File: src/rtl/mips_pkg.sv
// Shared types and constants for the MIPS pipeline hazard controller.
// Holds the FSM state encoding, forwarding selects and pipe_en/pipe_flush bit positions.
package mips_pkg;

  typedef enum logic [1:0] {
    ST_RUN        = 2'd0,
    ST_LOAD_STALL = 2'd1,
    ST_MEM_WAIT   = 2'd2,
    ST_RSVD       = 2'd3
  } hz_state_e;

  localparam logic [1:0] FWD_NONE = 2'b00;
  localparam logic [1:0] FWD_WB   = 2'b01;
  localparam logic [1:0] FWD_MEM  = 2'b10;

  localparam int EN_PC    = 0;
  localparam int EN_IFID  = 1;
  localparam int EN_IDEX  = 2;
  localparam int EN_EXMEM = 3;
  localparam int EN_MEMWB = 4;

  localparam int FL_IFID  = 0;
  localparam int FL_IDEX  = 1;
  localparam int FL_EXMEM = 2;
  localparam int FL_MEMWB = 3;

  localparam logic [4:0] PIPE_HOLD  = 5'b00000;
  localparam logic [4:0] PIPE_STALL = (5'b1 << EN_IDEX) | (5'b1 << EN_EXMEM) | (5'b1 << EN_MEMWB);
  localparam logic [4:0] PIPE_RUN   = PIPE_STALL | (5'b1 << EN_PC) | (5'b1 << EN_IFID);

  localparam logic [3:0] FLUSH_NONE   = 4'b0000;
  localparam logic [3:0] FLUSH_BUBBLE = 4'b1 << FL_IDEX;
  localparam logic [3:0] FLUSH_BRANCH = FLUSH_BUBBLE | (4'b1 << FL_IFID) | (4'b1 << FL_EXMEM);
  localparam logic [3:0] FLUSH_ALL    = FLUSH_BRANCH | (4'b1 << FL_MEMWB);

  // EX/MEM result is younger than MEM/WB, so it wins; $zero is never forwarded.
  function automatic logic [1:0] fwd_sel(
    input logic       mem_we,
    input logic [4:0] mem_dest,
    input logic       wb_we,
    input logic [4:0] wb_dest,
    input logic [4:0] src
  );
    if (mem_we && (mem_dest != 5'd0) && (mem_dest == src)) return FWD_MEM;
    if (wb_we && (wb_dest != 5'd0) && (wb_dest == src))    return FWD_WB;
    return FWD_NONE;
  endfunction

endpackage

File: src/rtl/hazard_fwd_unit.sv
// Combinational operand-forwarding selects for the two EX-stage ALU inputs.
module hazard_fwd_unit
  import mips_pkg::*;
(
  input  logic [4:0] ex_rs,
  input  logic [4:0] ex_rt,
  input  logic [4:0] mem_dest,
  input  logic       mem_reg_write,
  input  logic [4:0] wb_dest,
  input  logic       wb_reg_write,
  output logic [1:0] fwd_a,
  output logic [1:0] fwd_b
);

  assign fwd_a = fwd_sel(mem_reg_write, mem_dest, wb_reg_write, wb_dest, ex_rs);
  assign fwd_b = fwd_sel(mem_reg_write, mem_dest, wb_reg_write, wb_dest, ex_rt);

endmodule

File: src/rtl/pipeline_hazard_ctrl.sv
// Central stall/flush/forwarding controller for the 5-stage pipeline; Mealy outputs from a registered FSM.
// States: RUN=0 normal flow | LOAD_STALL=1 extra load-use bubbles | MEM_WAIT=2 data memory busy. HAZARD_PERF_EN adds perf counters.
module pipeline_hazard_ctrl
  import mips_pkg::*;
#(
  parameter int LOAD_STALL_CYCLES = 1,
  parameter int MEM_TIMEOUT       = 64
) (
  input  logic       CLK,
  input  logic       RST_N,
  input  logic [4:0] id_rs,
  input  logic [4:0] id_rt,
  input  logic [4:0] ex_rs,
  input  logic [4:0] ex_rt,
  input  logic       ex_mem_read,
  input  logic [4:0] ex_dest,
  input  logic [4:0] mem_dest,
  input  logic       mem_reg_write,
  input  logic       mem_pc_src,
  input  logic [4:0] wb_dest,
  input  logic       wb_reg_write,
  input  logic       dmem_req,
  input  logic       dmem_ready,
  output logic [4:0] pipe_en,
  output logic [3:0] pipe_flush,
  output logic [1:0] fwd_a,
  output logic [1:0] fwd_b,
  output logic [1:0] state,
  output logic       mem_timeout
`ifdef HAZARD_PERF_EN
  ,
  output logic [31:0] perf_stall,
  output logic [31:0] perf_flush,
  output logic [31:0] perf_memwait
`endif
);

  localparam logic [2:0] STALL_RELOAD = 3'(LOAD_STALL_CYCLES - 1);
  localparam logic [9:0] WDOG_LIMIT   = 10'(MEM_TIMEOUT);

  hz_state_e  r_state;
  logic [2:0] r_stall_cnt;
  logic [9:0] r_wdog;
  logic       r_mem_timeout;

  logic       w_load_use;
  logic       w_mem_stall;
  logic [9:0] w_wdog_inc;
  logic [4:0] w_en;
  logic [3:0] w_flush;
  logic [1:0] w_fwd_a;
  logic [1:0] w_fwd_b;

  assign w_load_use  = ex_mem_read && (ex_dest != 5'd0) && ((ex_dest == id_rs) || (ex_dest == id_rt));
  assign w_mem_stall = dmem_req && !dmem_ready;
  assign w_wdog_inc  = (r_wdog == 10'h3FF) ? r_wdog : r_wdog + 10'd1;

  hazard_fwd_unit u_fwd (
    .ex_rs         (ex_rs),
    .ex_rt         (ex_rt),
    .mem_dest      (mem_dest),
    .mem_reg_write (mem_reg_write),
    .wb_dest       (wb_dest),
    .wb_reg_write  (wb_reg_write),
    .fwd_a         (w_fwd_a),
    .fwd_b         (w_fwd_b)
  );

  always_comb begin
    w_en    = PIPE_RUN;
    w_flush = FLUSH_NONE;
    case (r_state)
      ST_MEM_WAIT: begin
        w_en = dmem_ready ? PIPE_RUN : PIPE_HOLD;
      end
      default: begin
        if (w_mem_stall) begin
          w_en = PIPE_HOLD;
        end else if (mem_pc_src) begin
          w_flush = FLUSH_BRANCH;
        end else if ((r_state == ST_LOAD_STALL) || w_load_use) begin
          w_en    = PIPE_STALL;
          w_flush = FLUSH_BUBBLE;
        end
      end
    endcase
  end

  // Reset drives the pipeline into a fully flushed, frozen condition without waiting for a clock.
  assign pipe_en     = RST_N ? w_en    : PIPE_HOLD;
  assign pipe_flush  = RST_N ? w_flush : FLUSH_ALL;
  assign fwd_a       = RST_N ? w_fwd_a : FWD_NONE;
  assign fwd_b       = RST_N ? w_fwd_b : FWD_NONE;
  assign state       = r_state;
  assign mem_timeout = r_mem_timeout;

  always_ff @(posedge CLK or negedge RST_N) begin
    if (!RST_N) begin
      r_state       <= ST_RUN;
      r_stall_cnt   <= 3'd0;
      r_wdog        <= 10'd0;
      r_mem_timeout <= 1'b0;
    end else begin
      case (r_state)
        ST_MEM_WAIT: begin
          if (dmem_ready) begin
            r_state <= ST_RUN;
            r_wdog  <= 10'd0;
          end else begin
            r_wdog <= w_wdog_inc;
            if (w_wdog_inc == WDOG_LIMIT) r_mem_timeout <= 1'b1;
          end
        end
        default: begin
          if (w_mem_stall) begin
            r_state     <= ST_MEM_WAIT;
            r_wdog      <= 10'd1;
            r_stall_cnt <= 3'd0;
          end else if (mem_pc_src) begin
            r_state     <= ST_RUN;
            r_stall_cnt <= 3'd0;
          end else if (r_state == ST_LOAD_STALL) begin
            if (r_stall_cnt <= 3'd1) begin
              r_state     <= ST_RUN;
              r_stall_cnt <= 3'd0;
            end else begin
              r_stall_cnt <= r_stall_cnt - 3'd1;
            end
          end else if (w_load_use && (LOAD_STALL_CYCLES > 1)) begin
            r_state     <= ST_LOAD_STALL;
            r_stall_cnt <= STALL_RELOAD;
          end else begin
            r_state <= ST_RUN;
          end
        end
      endcase
    end
  end

`ifdef HAZARD_PERF_EN
  always_ff @(posedge CLK or negedge RST_N) begin
    if (!RST_N) begin
      perf_stall   <= 32'd0;
      perf_flush   <= 32'd0;
      perf_memwait <= 32'd0;
    end else begin
      if ((w_flush == FLUSH_BUBBLE) && (perf_stall != 32'hFFFF_FFFF))  perf_stall   <= perf_stall + 32'd1;
      if ((w_flush == FLUSH_BRANCH) && (perf_flush != 32'hFFFF_FFFF))  perf_flush   <= perf_flush + 32'd1;
      if ((w_en == PIPE_HOLD) && (perf_memwait != 32'hFFFF_FFFF))      perf_memwait <= perf_memwait + 32'd1;
    end
  end
`endif

endmodule
File: config.mk
export PLATFORM = ihp-sg13g2
export DESIGN_NAME = pipeline_hazard_ctrl
export DESIGN_NICKNAME = d
export VERILOG_FILES = /design/src/rtl/mips_pkg.sv /design/src/rtl/hazard_fwd_unit.sv /design/src/rtl/pipeline_hazard_ctrl.sv
export SDC_FILE = /design/constraint.sdc
export NUM_CORES = 1
export LEC_CHECK = 0
export ABC_AREA = 1
export BUFFER_PORTS_ARGS = -buffer_cell sg13g2_buf_1
export CORE_UTILIZATION = 44
export CTS_CLUSTER_SIZE = 6
export DETAILED_ROUTE_END_ITERATION = 8
export PLACE_DENSITY = 0.85
export RECOVER_POWER = 25
export SKIP_LAST_GASP = 1
export SLEW_MARGIN = 20
export SYNTH_ARGS = -nofsm -noshare
export SYNTH_HDL_FRONTEND = slang
export SYNTH_SLANG_ARGS = --single-unit
File: constraint.sdc
create_clock -name CLK -period 1.3 [get_ports CLK]
set_clock_uncertainty 0.1 [all_clocks]
set_input_delay 0.26 -clock CLK [delete_from_list [all_inputs] [get_ports CLK]]
set_output_delay 0.26 -clock CLK [all_outputs]
set_load 0.03 [all_outputs]
== Word level (Yosys, flattened, before mapping) ==
Cells that the tools add are included.

* Register bits: 16
* Bits in latches: 0
* Memory bits (writable): 0
* Bits in read-only memories: 0
* Bits of input ports: 43
* Output and inout port bits: 16
* Word-level logic and storage cells: 82
* Memories kept: 0

* $add $sub $neg: 2
* $mul: 0
* Div/mod/pow operators: 0
* $lt $le $gt $ge: 1
* Equal/unequal tests: 12
* Shifts and indexed selects: 0
* Multiplexer cells: 41
* Bitwise operators: 2
* Reductions and logical operators: 20

{| class="wikitable"
|+ Operators with widths
! cell !! count
|-
| $mux W10 || 4
|-
| $mux W2 || 19
|-
| $eq A5 B5 Y1 || 6
|-
| $mux W5 || 4
|-
| $mux W3 || 6
|-
| $reduce_bool A5 Y1 || 3
|-
| $add A10 B1 Y10 const B || 1
|-
| $eq A10 B10 Y1 const B || 1
|-
| $eq A10 B7 Y1 const B || 1
|-
| $logic_and A1 B1 Y1 || 9
|-
| $mux W4 || 2
|-
| $mux W1 || 6
|-
| $ne A5 B3 Y1 const B || 1
|-
| $reduce_and A2 Y1 || 2
|-
| $le A3 B1 Y1 const B || 1
|-
| $reduce_and A3 Y1 || 1
|-
| $reduce_bool A3 Y1 || 1
|-
| $sub A3 B1 Y3 const B || 1
|-
| $eq A2 B1 Y1 const B || 1
|-
| $eq A2 B2 Y1 const B || 1
|-
| $logic_or A1 B1 Y1 || 2
|-
| $ne A2 B2 Y1 const B || 1
|-
| $not A1 Y1 || 2
|-
| $reduce_bool A2 Y1 || 1
|-
| $logic_not A1 Y1 || 1
|}

== Depth between registers and ports, before layout ==
Gate-level depths: netlist (run 1).

* Word-level depth: 9
* Depth in mapped cells: 10
* Mapped depth without buffers: 10

== Hierarchy ==
A second synthesis (run 1) with hierarchy kept.

* Cell total of the unflattened synthesis: 176
* Area total of the unflattened synthesis: 2148.2 um2

{| class="wikitable"
|+ By module, submodules not included
! module !! times used !! cells an instance !! area an instance (um2) !! sequential area each (um2)
|-
| pipeline_hazard_ctrl || 1 || 127 || 1613.0 || 587.9
|-
| hazard_fwd_unit || 1 || 49 || 535.2 || 0.0
|}

== Worst setup path before layout (run 1) ==
No wires, ideal clock.

* Path kind: flip-flop to output port
* Start: reg r_state[1] (netlist: state[1])
* End: out pipe_en[1]
* Data arrival time: 1.194 ns
* Data required time: 0.940 ns
* Slack: -0.254 ns
* Cell stages (with the launch flop): 7
* Buffers on the path: 1
* Cells stage by stage: dfrbpq_1 -> inv_1 -> a21oi_1 -> nor2_1 -> inv_1 -> a21oi_1 -> buf_1

* Word-level cells in the longest chain between the ends: 7
* Elaborated cells on any way between the ends: 8
* Those cells by class: 2 x eq/ne; 5 x mux; 1 x reduce/logical

{| class="wikitable"
|+ RTL lines
! item !! RTL line !! RTL
|-
| start: declaration || pipeline_hazard_ctrl.sv:41 || <nowiki>hz_state_e r_state;</nowiki>
|-
| start signal: assignment || pipeline_hazard_ctrl.sv:99 || <nowiki>r_state <= ST_RUN;</nowiki>
|-
| start signal: assignment || pipeline_hazard_ctrl.sv:107 || <nowiki>r_state <= ST_RUN;</nowiki>
|-
| start signal: assignment || pipeline_hazard_ctrl.sv:116 || <nowiki>r_state <= ST_MEM_WAIT;</nowiki>
|-
| $eq A2 B1 Y1 || pipeline_hazard_ctrl.sv:81 || <nowiki>end else if ((r_state == ST_LOAD_STALL) || w_load_use) begin</nowiki>
|-
| $logic_or A1 B1 Y1 || pipeline_hazard_ctrl.sv:81 ||
|-
| $mux W2 || pipeline_hazard_ctrl.sv:81 ||
|-
| $mux W2 || pipeline_hazard_ctrl.sv:79 || <nowiki>end else if (mem_pc_src) begin</nowiki>
|-
| $mux W5 || pipeline_hazard_ctrl.sv:77 || <nowiki>if (w_mem_stall) begin</nowiki>
|-
| $mux W5 (*) || pipeline_hazard_ctrl.sv:72 || <nowiki>case (r_state)</nowiki>
|-
| $mux W5 (*) || pipeline_hazard_ctrl.sv:90 || <nowiki>assign pipe_en = RST_N ? w_en : PIPE_HOLD;</nowiki>
|-
| end: declaration || pipeline_hazard_ctrl.sv:24 || <nowiki>output logic [4:0] pipe_en,</nowiki>
|}

Mark *: on every way between the ends. The rest lies on a longest branch, timed or not.

== Worst setup path after layout (run 1) ==
* Start: in wb_dest[0]
* End: out fwd_b[0]

* Word-level cells in the longest chain between the ends: 8
* Elaborated cells on any way between the ends: 10
* Those cells by class: 1 x eq/ne; 6 x mux; 3 x reduce/logical

{| class="wikitable"
|+ RTL lines
! item !! RTL line !! RTL
|-
| start: declaration || pipeline_hazard_ctrl.sv:20 || <nowiki>input logic [4:0] wb_dest,</nowiki>
|-
| $reduce_bool A5 Y1 || mips_pkg.sv:45 || <nowiki>if (wb_we && (wb_dest != 5'd0) && (wb_dest == src)) return FWD_WB;</nowiki>
|-
| $logic_and A1 B1 Y1 || mips_pkg.sv:45 ||
|-
| $logic_and A1 B1 Y1 (*) || mips_pkg.sv:45 ||
|-
| $mux W1 (2 in series) || mips_pkg.sv:45 ||
|-
| $mux W2 (*) || mips_pkg.sv:46 || <nowiki>return FWD_NONE;</nowiki>
|-
| $mux W2 (*) || mips_pkg.sv:45 ||
|-
| $mux W2 (*) || pipeline_hazard_ctrl.sv:93 || <nowiki>assign fwd_b = RST_N ? w_fwd_b : FWD_NONE;</nowiki>
|-
| end: declaration || pipeline_hazard_ctrl.sv:27 || <nowiki>output logic [1:0] fwd_b,</nowiki>
|}

Mark *: on every way between the ends. The rest lies on a longest branch, timed or not. The select of a mux whose other input is x is not followed.

==> impl_metrics.tcl, run 1 <==
set metrics [dict create \
    synth_cells 156 \
    ys_warn_count 1 \
    dp.cells 239 \
    holdWs_ns 0.2086 \
    fin_cells 246 \
    min_period_over_period_pct 103.5 \
    place_area_mm2 0.002627 \
    clk_latency_ns 0.17 \
    grt_pass1_vias 1314 \
    drive_gt1_share_pct 22.76 \
    p_per_area_mw_per_mm2 298.4 \
    ant_nets 0 \
    overflow 0 \
    gr-usage-all-layers_pct 7.079 \
    ctsHoldBuffers 0 \
    place_congestion 0.5625 \
    io_pins 59 \
    fin_crit_ns 1.345 \
    netlist_area_mm2 0.002003 \
    via_per_inst 5.398 \
    numCtsBuffers 3 \
    rows 17 \
    die_area_mm2 0.01050 \
    timing.fmax_ghz 0.7432 \
    ys_types 27 \
    fin_area_mm2 0.003046 \
    finalWirelength_um 5726 \
    layout_commonest_cell "buf_1" \
    setup_ws_ns -0.04544 \
    cp_max_fo 3 \
    crit_type "in2out" \
    tap_cells 0 \
    wire_per_inst_um 23.28 \
    wl_metal3_um 2076 \
    drtIter0Drc 140 \
    htreeDepth 1 \
    num_antenna_cells 0 \
    drc_errors 0 \
    highest_layer "Metal4" \
    syn_nets 199 \
    hold_path_class "in2reg" \
    grt_max_degree 9 \
    route.layer.metal2.wl_um 3235 \
    cp.arrival_ns 0.99 \
    ir_worst_vdd_mv 2.178 \
    ys.flop_type "dfrbpq_1" \
    maxSlewViolCount 0 \
    place.port_buffers 57 \
    worstPathRequired_ns 0.94 \
    violations "setup timing" \
    wl_metal4_um 414 \
    cts_root_buf "buf_2" \
    drv_fanout 0 \
    ys_seq_elements 12 \
    first_pass_iters 4 \
    die_y_um 102.5 \
    vias 1328 \
    cts_tree "done" \
    fin_nets 290 \
    layout_common_cells "64 x buf_1, 21 x inv_1, 17 x buf_2" \
    drv_cap 0 \
    p_leak_nw 101.8 \
    dp_hpwl_um 4159 \
    worst_pin_slew_ns 0.2303 \
    synth_top_area_share_pct 29.35 \
    start_kind "primary input" \
    avgSynthCellArea_um2 12.84 \
    yosysSeqAreaShare_pct 29.35 \
    end_kind "output port" \
    maxSlewHeadroom_pct 90.82 \
    grt_pass1_wl_um 8316 \
    setup_viol 6 \
    clock_path_buffers 2 \
    clkTransAtPathRegs_ns 0.07 \
    synth_area_leader_cell "dfrbpq_1" \
    initial_core_util_pct 46.39 \
    core_area_mm2 0.004318 \
    areaGrowthSynthToFinish_pct 52.08 \
    cts.sinks 12 \
    final_hold_viol_count 0 \
    fp.dieW_um 102.5 \
    antenna_found_initial 0 \
    synth_area_leaders "dfrbpq_1 29%, xnor2_1 12%, xor2_1 10%" \
    grt_setup_unrepaired "true" \
    outcome "finished with violations" \
]
==> worst max-delay path, cell delays in order <==
cell     delay [ns]
buf_8          0.06
xnor2_1        0.11
o21ai_1        0.09
nor4_2         0.15
nand4_1        0.11
nor2_1         0.07
buf_2          0.13
==> cell usage after synthesis (2+ instances only) <==
master	n
nor3_1	3
and2_1	2
nand4_1	2
nor2_2	2
nand2_2	5
o21ai_1	9
nor2_1	11
xor2_1	14
xnor2_1	16
inv_1	23
nand2b_1	3
nand2_1	8
nor2b_1	2
nor4_1	6
a22oi_1	2
buf_1	5
a21o_1	5
nand3_1	8
dfrbpq_1	12
a21oi_1	11
==> final cells by class <==
type	instances	area, um2
Multi-Input combinational cell	114	1325
Fill cell	203	1272
Timing Repair Buffer	91	948.9
Sequential cell	12	591.5
Inverter	24	139.7
Clock buffer	4	34.47
Tie cell	1	7.258
==> power by group <==
group / internal, W / switching (W)
registers: 0.000507 / 0.00000486
logic: 0.000131 / 0.000135
clock network: 0.0000548 / 0.0000763
==> stage by stage <==
| step | setup WS, ns | util [%] | power, W | setup TNS, ns |
|---|---|---|---|---|
| 2_1_floorplan | -0.01619 | - | 0.0006356 | -0.02422 |
| 4_1_cts | -0.05008 | 65.59 | 0.0008797 | -0.1678 |
| 3_3_place_gp | -0.1327 | 60.84 | 0.0007224 | -0.5731 |
| 3_5_place_dp | -0.1285 | 60.84 | 0.0007274 | -0.6054 |
| 5_1_grt | -0.1054 | 70.55 | 0.0009518 | -1.228 |
| 6_report | -0.04544 | 70.55 | 0.0009090 | -0.1624 |
==> timing repair <==
action	4_1_cts	5_1_grt
setup endpoints to repair	11	17
resized for setup	35	24
pin swaps	15	20
setup buffers	0	3
cloned	0	0
==> worst paths after layout <==
check	start	end	slack, ns	depth (start not counted)
min in group asynchronous	RST_N	r_wdog[8]	0.34	2
setup reg to reg	r_wdog[0]	r_wdog[4]	0.01	9
hold reg to reg	mem_timeout	mem_timeout	0.21	2
max in group asynchronous	RST_N	r_wdog[2]	0.46	3
hold / removal	dmem_ready	state[1]	0.21	2
setup / recovery	wb_dest[0]	fwd_b[0]	-0.05	7
==> registers in the layout (all words and copies together) (netlist names) <==
register,count
r_wdog,10
state,1
mem_timeout,1
==> kinds of logic (layout without fill, tap and decap cells) <==
family | count (synthesis) | in the layout | share of synthesized area (%)
AO/OA/AOI/OAI | 29 | 29 | 14.76
XOR/XNOR | 30 | 30 | 21.74
buffers and inverters | 29 | 119 | 8.424
flip-flops | 12 | 12 | 29.35
other | 1 | 1 | 0.3623
AND/OR/NAND/NOR | 55 | 55 | 25.36
==> metal layers <==
metal	track usage [%]	up-vias
Metal1	-	698
Metal2	19.54	565
Metal3	10.07	65
Metal4	0	0
Metal5	0	-
No activity file was read; power rests on OpenSTA's default activity.
==> run 2: changes to the inputs <==
--- a/config.mk
+++ b/config.mk
@@ -10,7 +10,7 @@
 export CORE_UTILIZATION = 44
 export CTS_CLUSTER_SIZE = 6
 export DETAILED_ROUTE_END_ITERATION = 8
-export PLACE_DENSITY = 0.85
+export PLACE_DENSITY = 0.8
 export RECOVER_POWER = 25
 export SKIP_LAST_GASP = 1
 export SLEW_MARGIN = 20
==> impl_metrics.tcl, run 2 (same netlist as run 1, synthesis figures left out) <==
set metrics [dict create \
    outcome "finished with violations" \
    setup_ws_ns -0.08090 \
    place.port_buffers 57 \
    timing.fmax_ghz 0.7242 \
    fin_nets 287 \
    worst_pin_slew_ns 0.1729 \
    finalWirelength_um 5337 \
    grt.busiest_layer "Metal2" \
    min_from "mem_timeout" \
    overflow 0 \
    gr-usage-all-layers_pct 6.683 \
    layout_common_cells "61 x buf_1, 21 x inv_1, 16 x xnor2_1" \
    use_metal4_pct 0 \
    fin_crit_ns 1.381 \
    cp_max_fo 2 \
    p_per_area_mw_per_mm2 298.9 \
    ant_nets 0 \
    maxSlewHeadroom_pct 93.10 \
    cts.sinks 12 \
    drv_cap 0 \
    ir_worst_vdd_mv 1.895 \
    wl_metal4_um 184 \
    cp.arrival_ns 1.02 \
    dp_hpwl_um 4077 \
    wl_metal3_um 2267 \
    largest_register "r_wdog" \
    die_y_um 102.5 \
    setup_viol 10 \
    drc_errors 0 \
    route.layer.metal2.wl_um 2886 \
    ctsHoldBuffers 0 \
    io_pins 59 \
    fp.dieW_um 102.5 \
    grt_pass1_vias 1320 \
    place_congestion 0.5883 \
    tap_cells 0 \
    initial_core_util_pct 46.39 \
    drv_fanout 0 \
    gr-usage-metal2_pct 17.17 \
    numCtsBuffers 3 \
    cts_root_buf "buf_2" \
    areaGrowthSynthToFinish_pct 52.54 \
    htreeDepth 1 \
    cts_tree "done" \
    end_kind "output port" \
    clock_path_buffers 2 \
    p_leak_nw 101.0 \
    largest_register_ff_count 10 \
    final_util_pct 70.76 \
    drive_gt1_share_pct 23.46 \
    die_area_mm2 0.01050 \
    clkTransAtPathRegs_ns 0.07 \
    first_pass_iters 4 \
    vias 1268 \
    crit_type "in2out" \
    rows 17 \
    start_kind "primary input" \
    tns_ns -0.3343 \
    violations "setup timing" \
    clk_latency_ns 0.17 \
    worstPathRequired_ns 0.94 \
    final_hold_viol_count 0 \
    layout_commonest_cell "buf_1" \
    maxSlewViolCount 0 \
    num_antenna_cells 0 \
    grt_max_degree 8 \
    grt_setup_unrepaired "true" \
    antenna_found_initial 0 \
    hold_path_class "reg2reg" \
    use_metal3_pct 10.45 \
    via_per_inst 5.218 \
    drtIter0Drc 63 \
    wire_per_inst_um 21.96 \
    grt_pass1_wl_um 7884 \
    crit_start "id_rt[4]" \
    core_area_mm2 0.004318 \
    min_period_over_period_pct 106.2 \
    r2r-start "r_wdog[1]" \
]
run 2: path summary, 6_finish.rpt:
kind,to,slack [ns],depth (start not counted)
setup / recovery,pipe_en[0],-0.08,7
hold / removal,mem_timeout,0.20,2
setup reg to reg,r_wdog[3],-0.03,8
hold reg to reg,mem_timeout,0.20,2
max in group asynchronous,state[1],0.34,4
min in group asynchronous,r_wdog[0],0.37,2
run 2: layout make-up:
type / instances / area (um2)
Clock buffer: 4 / 34.47
Fill cell: 216 / 1263
Inverter: 24 / 136.1
Multi-Input combinational cell: 114 / 1325
Sequential cell: 12 / 591.5
Tie cell: 1 / 7.258
Timing Repair Buffer: 88 / 961.6
run 2: timing repair:
item                                    4_1_cts  5_1_grt
endpoints found under the setup margin        9       18
pin swaps                                     7       24
setup buffers                                 0        7
resized for setup                            28       34
run 2: critical path: stages:
cell	delay [ns]
buf_16	0.06
xor2_1	0.11
nor4_2	0.15
a22oi_1	0.10
nor3_2	0.11
a21oi_2	0.12
buf_8	0.11
run 2: layer usage:
metal | part of all wire [%] | up-vias
Metal1 | - | 691
Metal4 | 3.4 | 0
Metal5 | 0 | -
Metal3 | 42 | 33
Metal2 | 54 | 544
run 2: report_power, final:
part           internal (W)  switching [W]
clock             0.0000548      0.0000756
combinational      0.000136       0.000131
sequential         0.000507     0.00000792
total              0.000698       0.000215
run 2: per-stage QoR:
stage | total power (W) | instances | cell area, um2 | setup WS [ns] | hold WS (ns)
after floorplan | 0.0006356 | 156 | 2025 | -0.01619 | 0.1981
after global placement | 0.0007202 | 232 | 2575 | -0.1104 | 0.1802
after detailed placement | 0.0007233 | 232 | 2575 | -0.1190 | 0.1819
after CTS | 0.0008750 | 236 | 2785 | -0.05712 | 0.2076
after global routing | 0.0009526 | 243 | 3055 | -0.1595 | 0.2260
final | 0.0009131 | 243 | 3055 | -0.08090 | 0.2028
==> run 3: changes to the inputs <==
--- a/config.mk
+++ b/config.mk
@@ -7,6 +7,7 @@
 export LEC_CHECK = 0
 export ABC_AREA = 1
 export BUFFER_PORTS_ARGS = -buffer_cell sg13g2_buf_1
+export CORE_MARGIN = 25
 export CORE_UTILIZATION = 44
 export CTS_CLUSTER_SIZE = 6
 export DETAILED_ROUTE_END_ITERATION = 8
==> impl_metrics.tcl, run 3 (same netlist as run 1, synthesis figures left out) <==
set metrics [dict create \
    clockPowerShare_pct 14.4 \
    initial_core_util_pct 46.72 \
    cpPeakStageDelay_ns 0.15 \
    ant_nets 0 \
    fin_crit_ns 1.377 \
    p_per_area_mw_per_mm2 295.6 \
    cts.sinks 12 \
    hold_end "state[1]" \
    clock_path_buffers 2 \
    antenna_found_initial 0 \
    setup_viol 14 \
    worstPathRequired_ns 0.94 \
    grt_pass1_wl_um 8884 \
    drtIter0Drc 143 \
    cp.arrival_ns 1.02 \
    outcome "finished with violations" \
    numCtsBuffers 3 \
    min_from "dmem_ready" \
    first_pass_iters 4 \
    wl_metal4_um 346 \
    die_area_mm2 0.01380 \
    highest_layer "Metal4" \
    cts_tree "done" \
    final_util_pct 73.13 \
    drv_cap 0 \
    whs_path_depth 2 \
    min_period_over_period_pct 105.9 \
    ctsHoldBuffers 0 \
    htreeDepth 1 \
    timing.fmax_ghz 0.7262 \
    dp_hpwl_um 4683 \
    layout_common_cells "58 x buf_1, 21 x inv_1, 19 x buf_2" \
    end_kind "output port" \
    clk_latency_ns 0.18 \
    wire_per_inst_um 26.26 \
    num_antenna_cells 0 \
    maxSlewHeadroom_pct 91.53 \
    route.layer.metal2.wl_um 3586 \
    largest_register_ff_count 10 \
    drv_fanout 0 \
    seqPwrFrac_pct 55.3 \
    core_area_mm2 0.004287 \
    place.port_buffers 57 \
    place_congestion 0.5919 \
    grt_pass1_vias 1329 \
    layout_commonest_cell "buf_1" \
    ir_worst_vdd_mv 2.149 \
    overflow 0 \
    r2r-start "r_wdog[0]" \
    drc_errors 0 \
    cts_root_buf "buf_2" \
    maxSlewViolCount 0 \
    p_comb_share_pct 30.3 \
    reg2reg_to "mem_timeout" \
    fp.dieW_um 117.5 \
    worstPathCellList "buf_8 -> xor2_1 -> nor4_2 -> a22oi_1 -> nor3_2 -> nand2_1 -> nand2_2 -> buf_8" \
    rrSetupSlack_ns -0.04 \
    largest_register "r_wdog" \
    grt_setup_unrepaired "true" \
    start_kind "primary input" \
    die_y_um 117.5 \
    vias 1346 \
    clkTransAtPathRegs_ns 0.07 \
    final_hold_viol_count 0 \
    wl_metal3_um 2502 \
    cp_max_fo 2 \
    areaGrowthSynthToFinish_pct 56.52 \
    violations "setup timing" \
    gr-usage-all-layers_pct 5.816 \
    crit_path_frequent_cell "buf_8" \
    p_sw_w 0.0002218 \
    finalWirelength_um 6434 \
    power.share.switching_pct 23.93 \
    worst_pin_slew_ns 0.2124 \
    grt_max_degree 9 \
    drive_gt1_share_pct 25.71 \
    p_int_w 0.0007050 \
    tap_cells 0 \
    rows 17 \
    tns_ns -0.4136 \
    via_per_inst 5.494 \
    critical-path-slowest-cell "nor4_2" \
    io_pins 59 \
    setup_ws_ns -0.07696 \
    rr_worst_depth 12 \
    p_leak_nw 97.04 \
    fillers 203 \
    fin_nets 289 \
    crit_type "in2out" \
    holdWs_ns 0.1840 \
    hold_path_class "in2reg" \
]
run 3: changes by cell type in the layout (fill, tap and decap cells not counted), sizes merged:
cell  before  now
buf       92   94
run 3: repair_timing:
item	in CTS	in global routing
gates resized for setup	38	30
pin swaps	13	21
setup buffers	3	11
setup endpoints to repair	15	19
run 3: layer usage:
layer,global-route usage [%],up-vias
Metal5,0,-
Metal3,8.514,64
Metal4,0.06734,0
Metal2,15.52,589
Metal1,-,693
run 3: metrics by stage:
stage,instances,setup slack (ns),power [W],area [um2]
3_5_place_dp,227,-0.1326,0.0007220,2538
2_1_floorplan,156,-0.01619,0.0006356,2025
5_1_grt,245,-0.1480,0.0009736,3135
4_1_cts,234,-0.06363,0.0008858,2841
3_3_place_gp,227,-0.1011,0.0007175,2538
6_report,245,-0.07696,0.0009268,3135
run 3: power groups by stage:
stage,registers (W),clock network [W],logic (W)
final,0.000512,0.000134,0.000281
after global routing,0.000511,0.000161,0.000302
after CTS,0.000515,0.000140,0.000231
after detailed placement,0.000525,0,0.000196
after global placement,0.000525,0,0.000193
after floorplan,0.000526,0,0.000110
run 3: how the worst max path moves through the flow:
| stage | startpoint | depth (start not counted) | slack, ns | endpoint |
|---|---|---|---|---|
| floorplan | r_wdog[0] | 10 | -0.02 | mem_timeout |
| finish | id_rt[4] | 8 | -0.08 | pipe_flush[1] |
| global route | ex_rt[4] | 6 | -0.15 | fwd_b[0] |
| CTS | ex_dest[0] | 9 | -0.06 | pipe_flush[1] |
| detailed placement | ex_dest[4] | 8 | -0.13 | pipe_flush[1] |
| global placement | ex_dest[1] | 8 | -0.10 | pipe_flush[1] |
run 3: critical path, delay by kind of cell:
kind | cells | cell delay (ns)
and+or+nand+nor | 4 | 0.39
buffers and inverters | 2 | 0.15
xor gates and xnor gates | 1 | 0.12
AOI/OAI and AO/OA | 1 | 0.10
run 3: cell type report:
cell class,instances,area [um2],share of cell area (%)
multi-input cells,114,1328,42.36
clock buffers,4,34.47,1.100
inverters,24,136.1,4.340
flip-flops and latches,12,591.5,18.87
tie cells,1,7.258,0.2315
repair buffers,90,1038,33.10
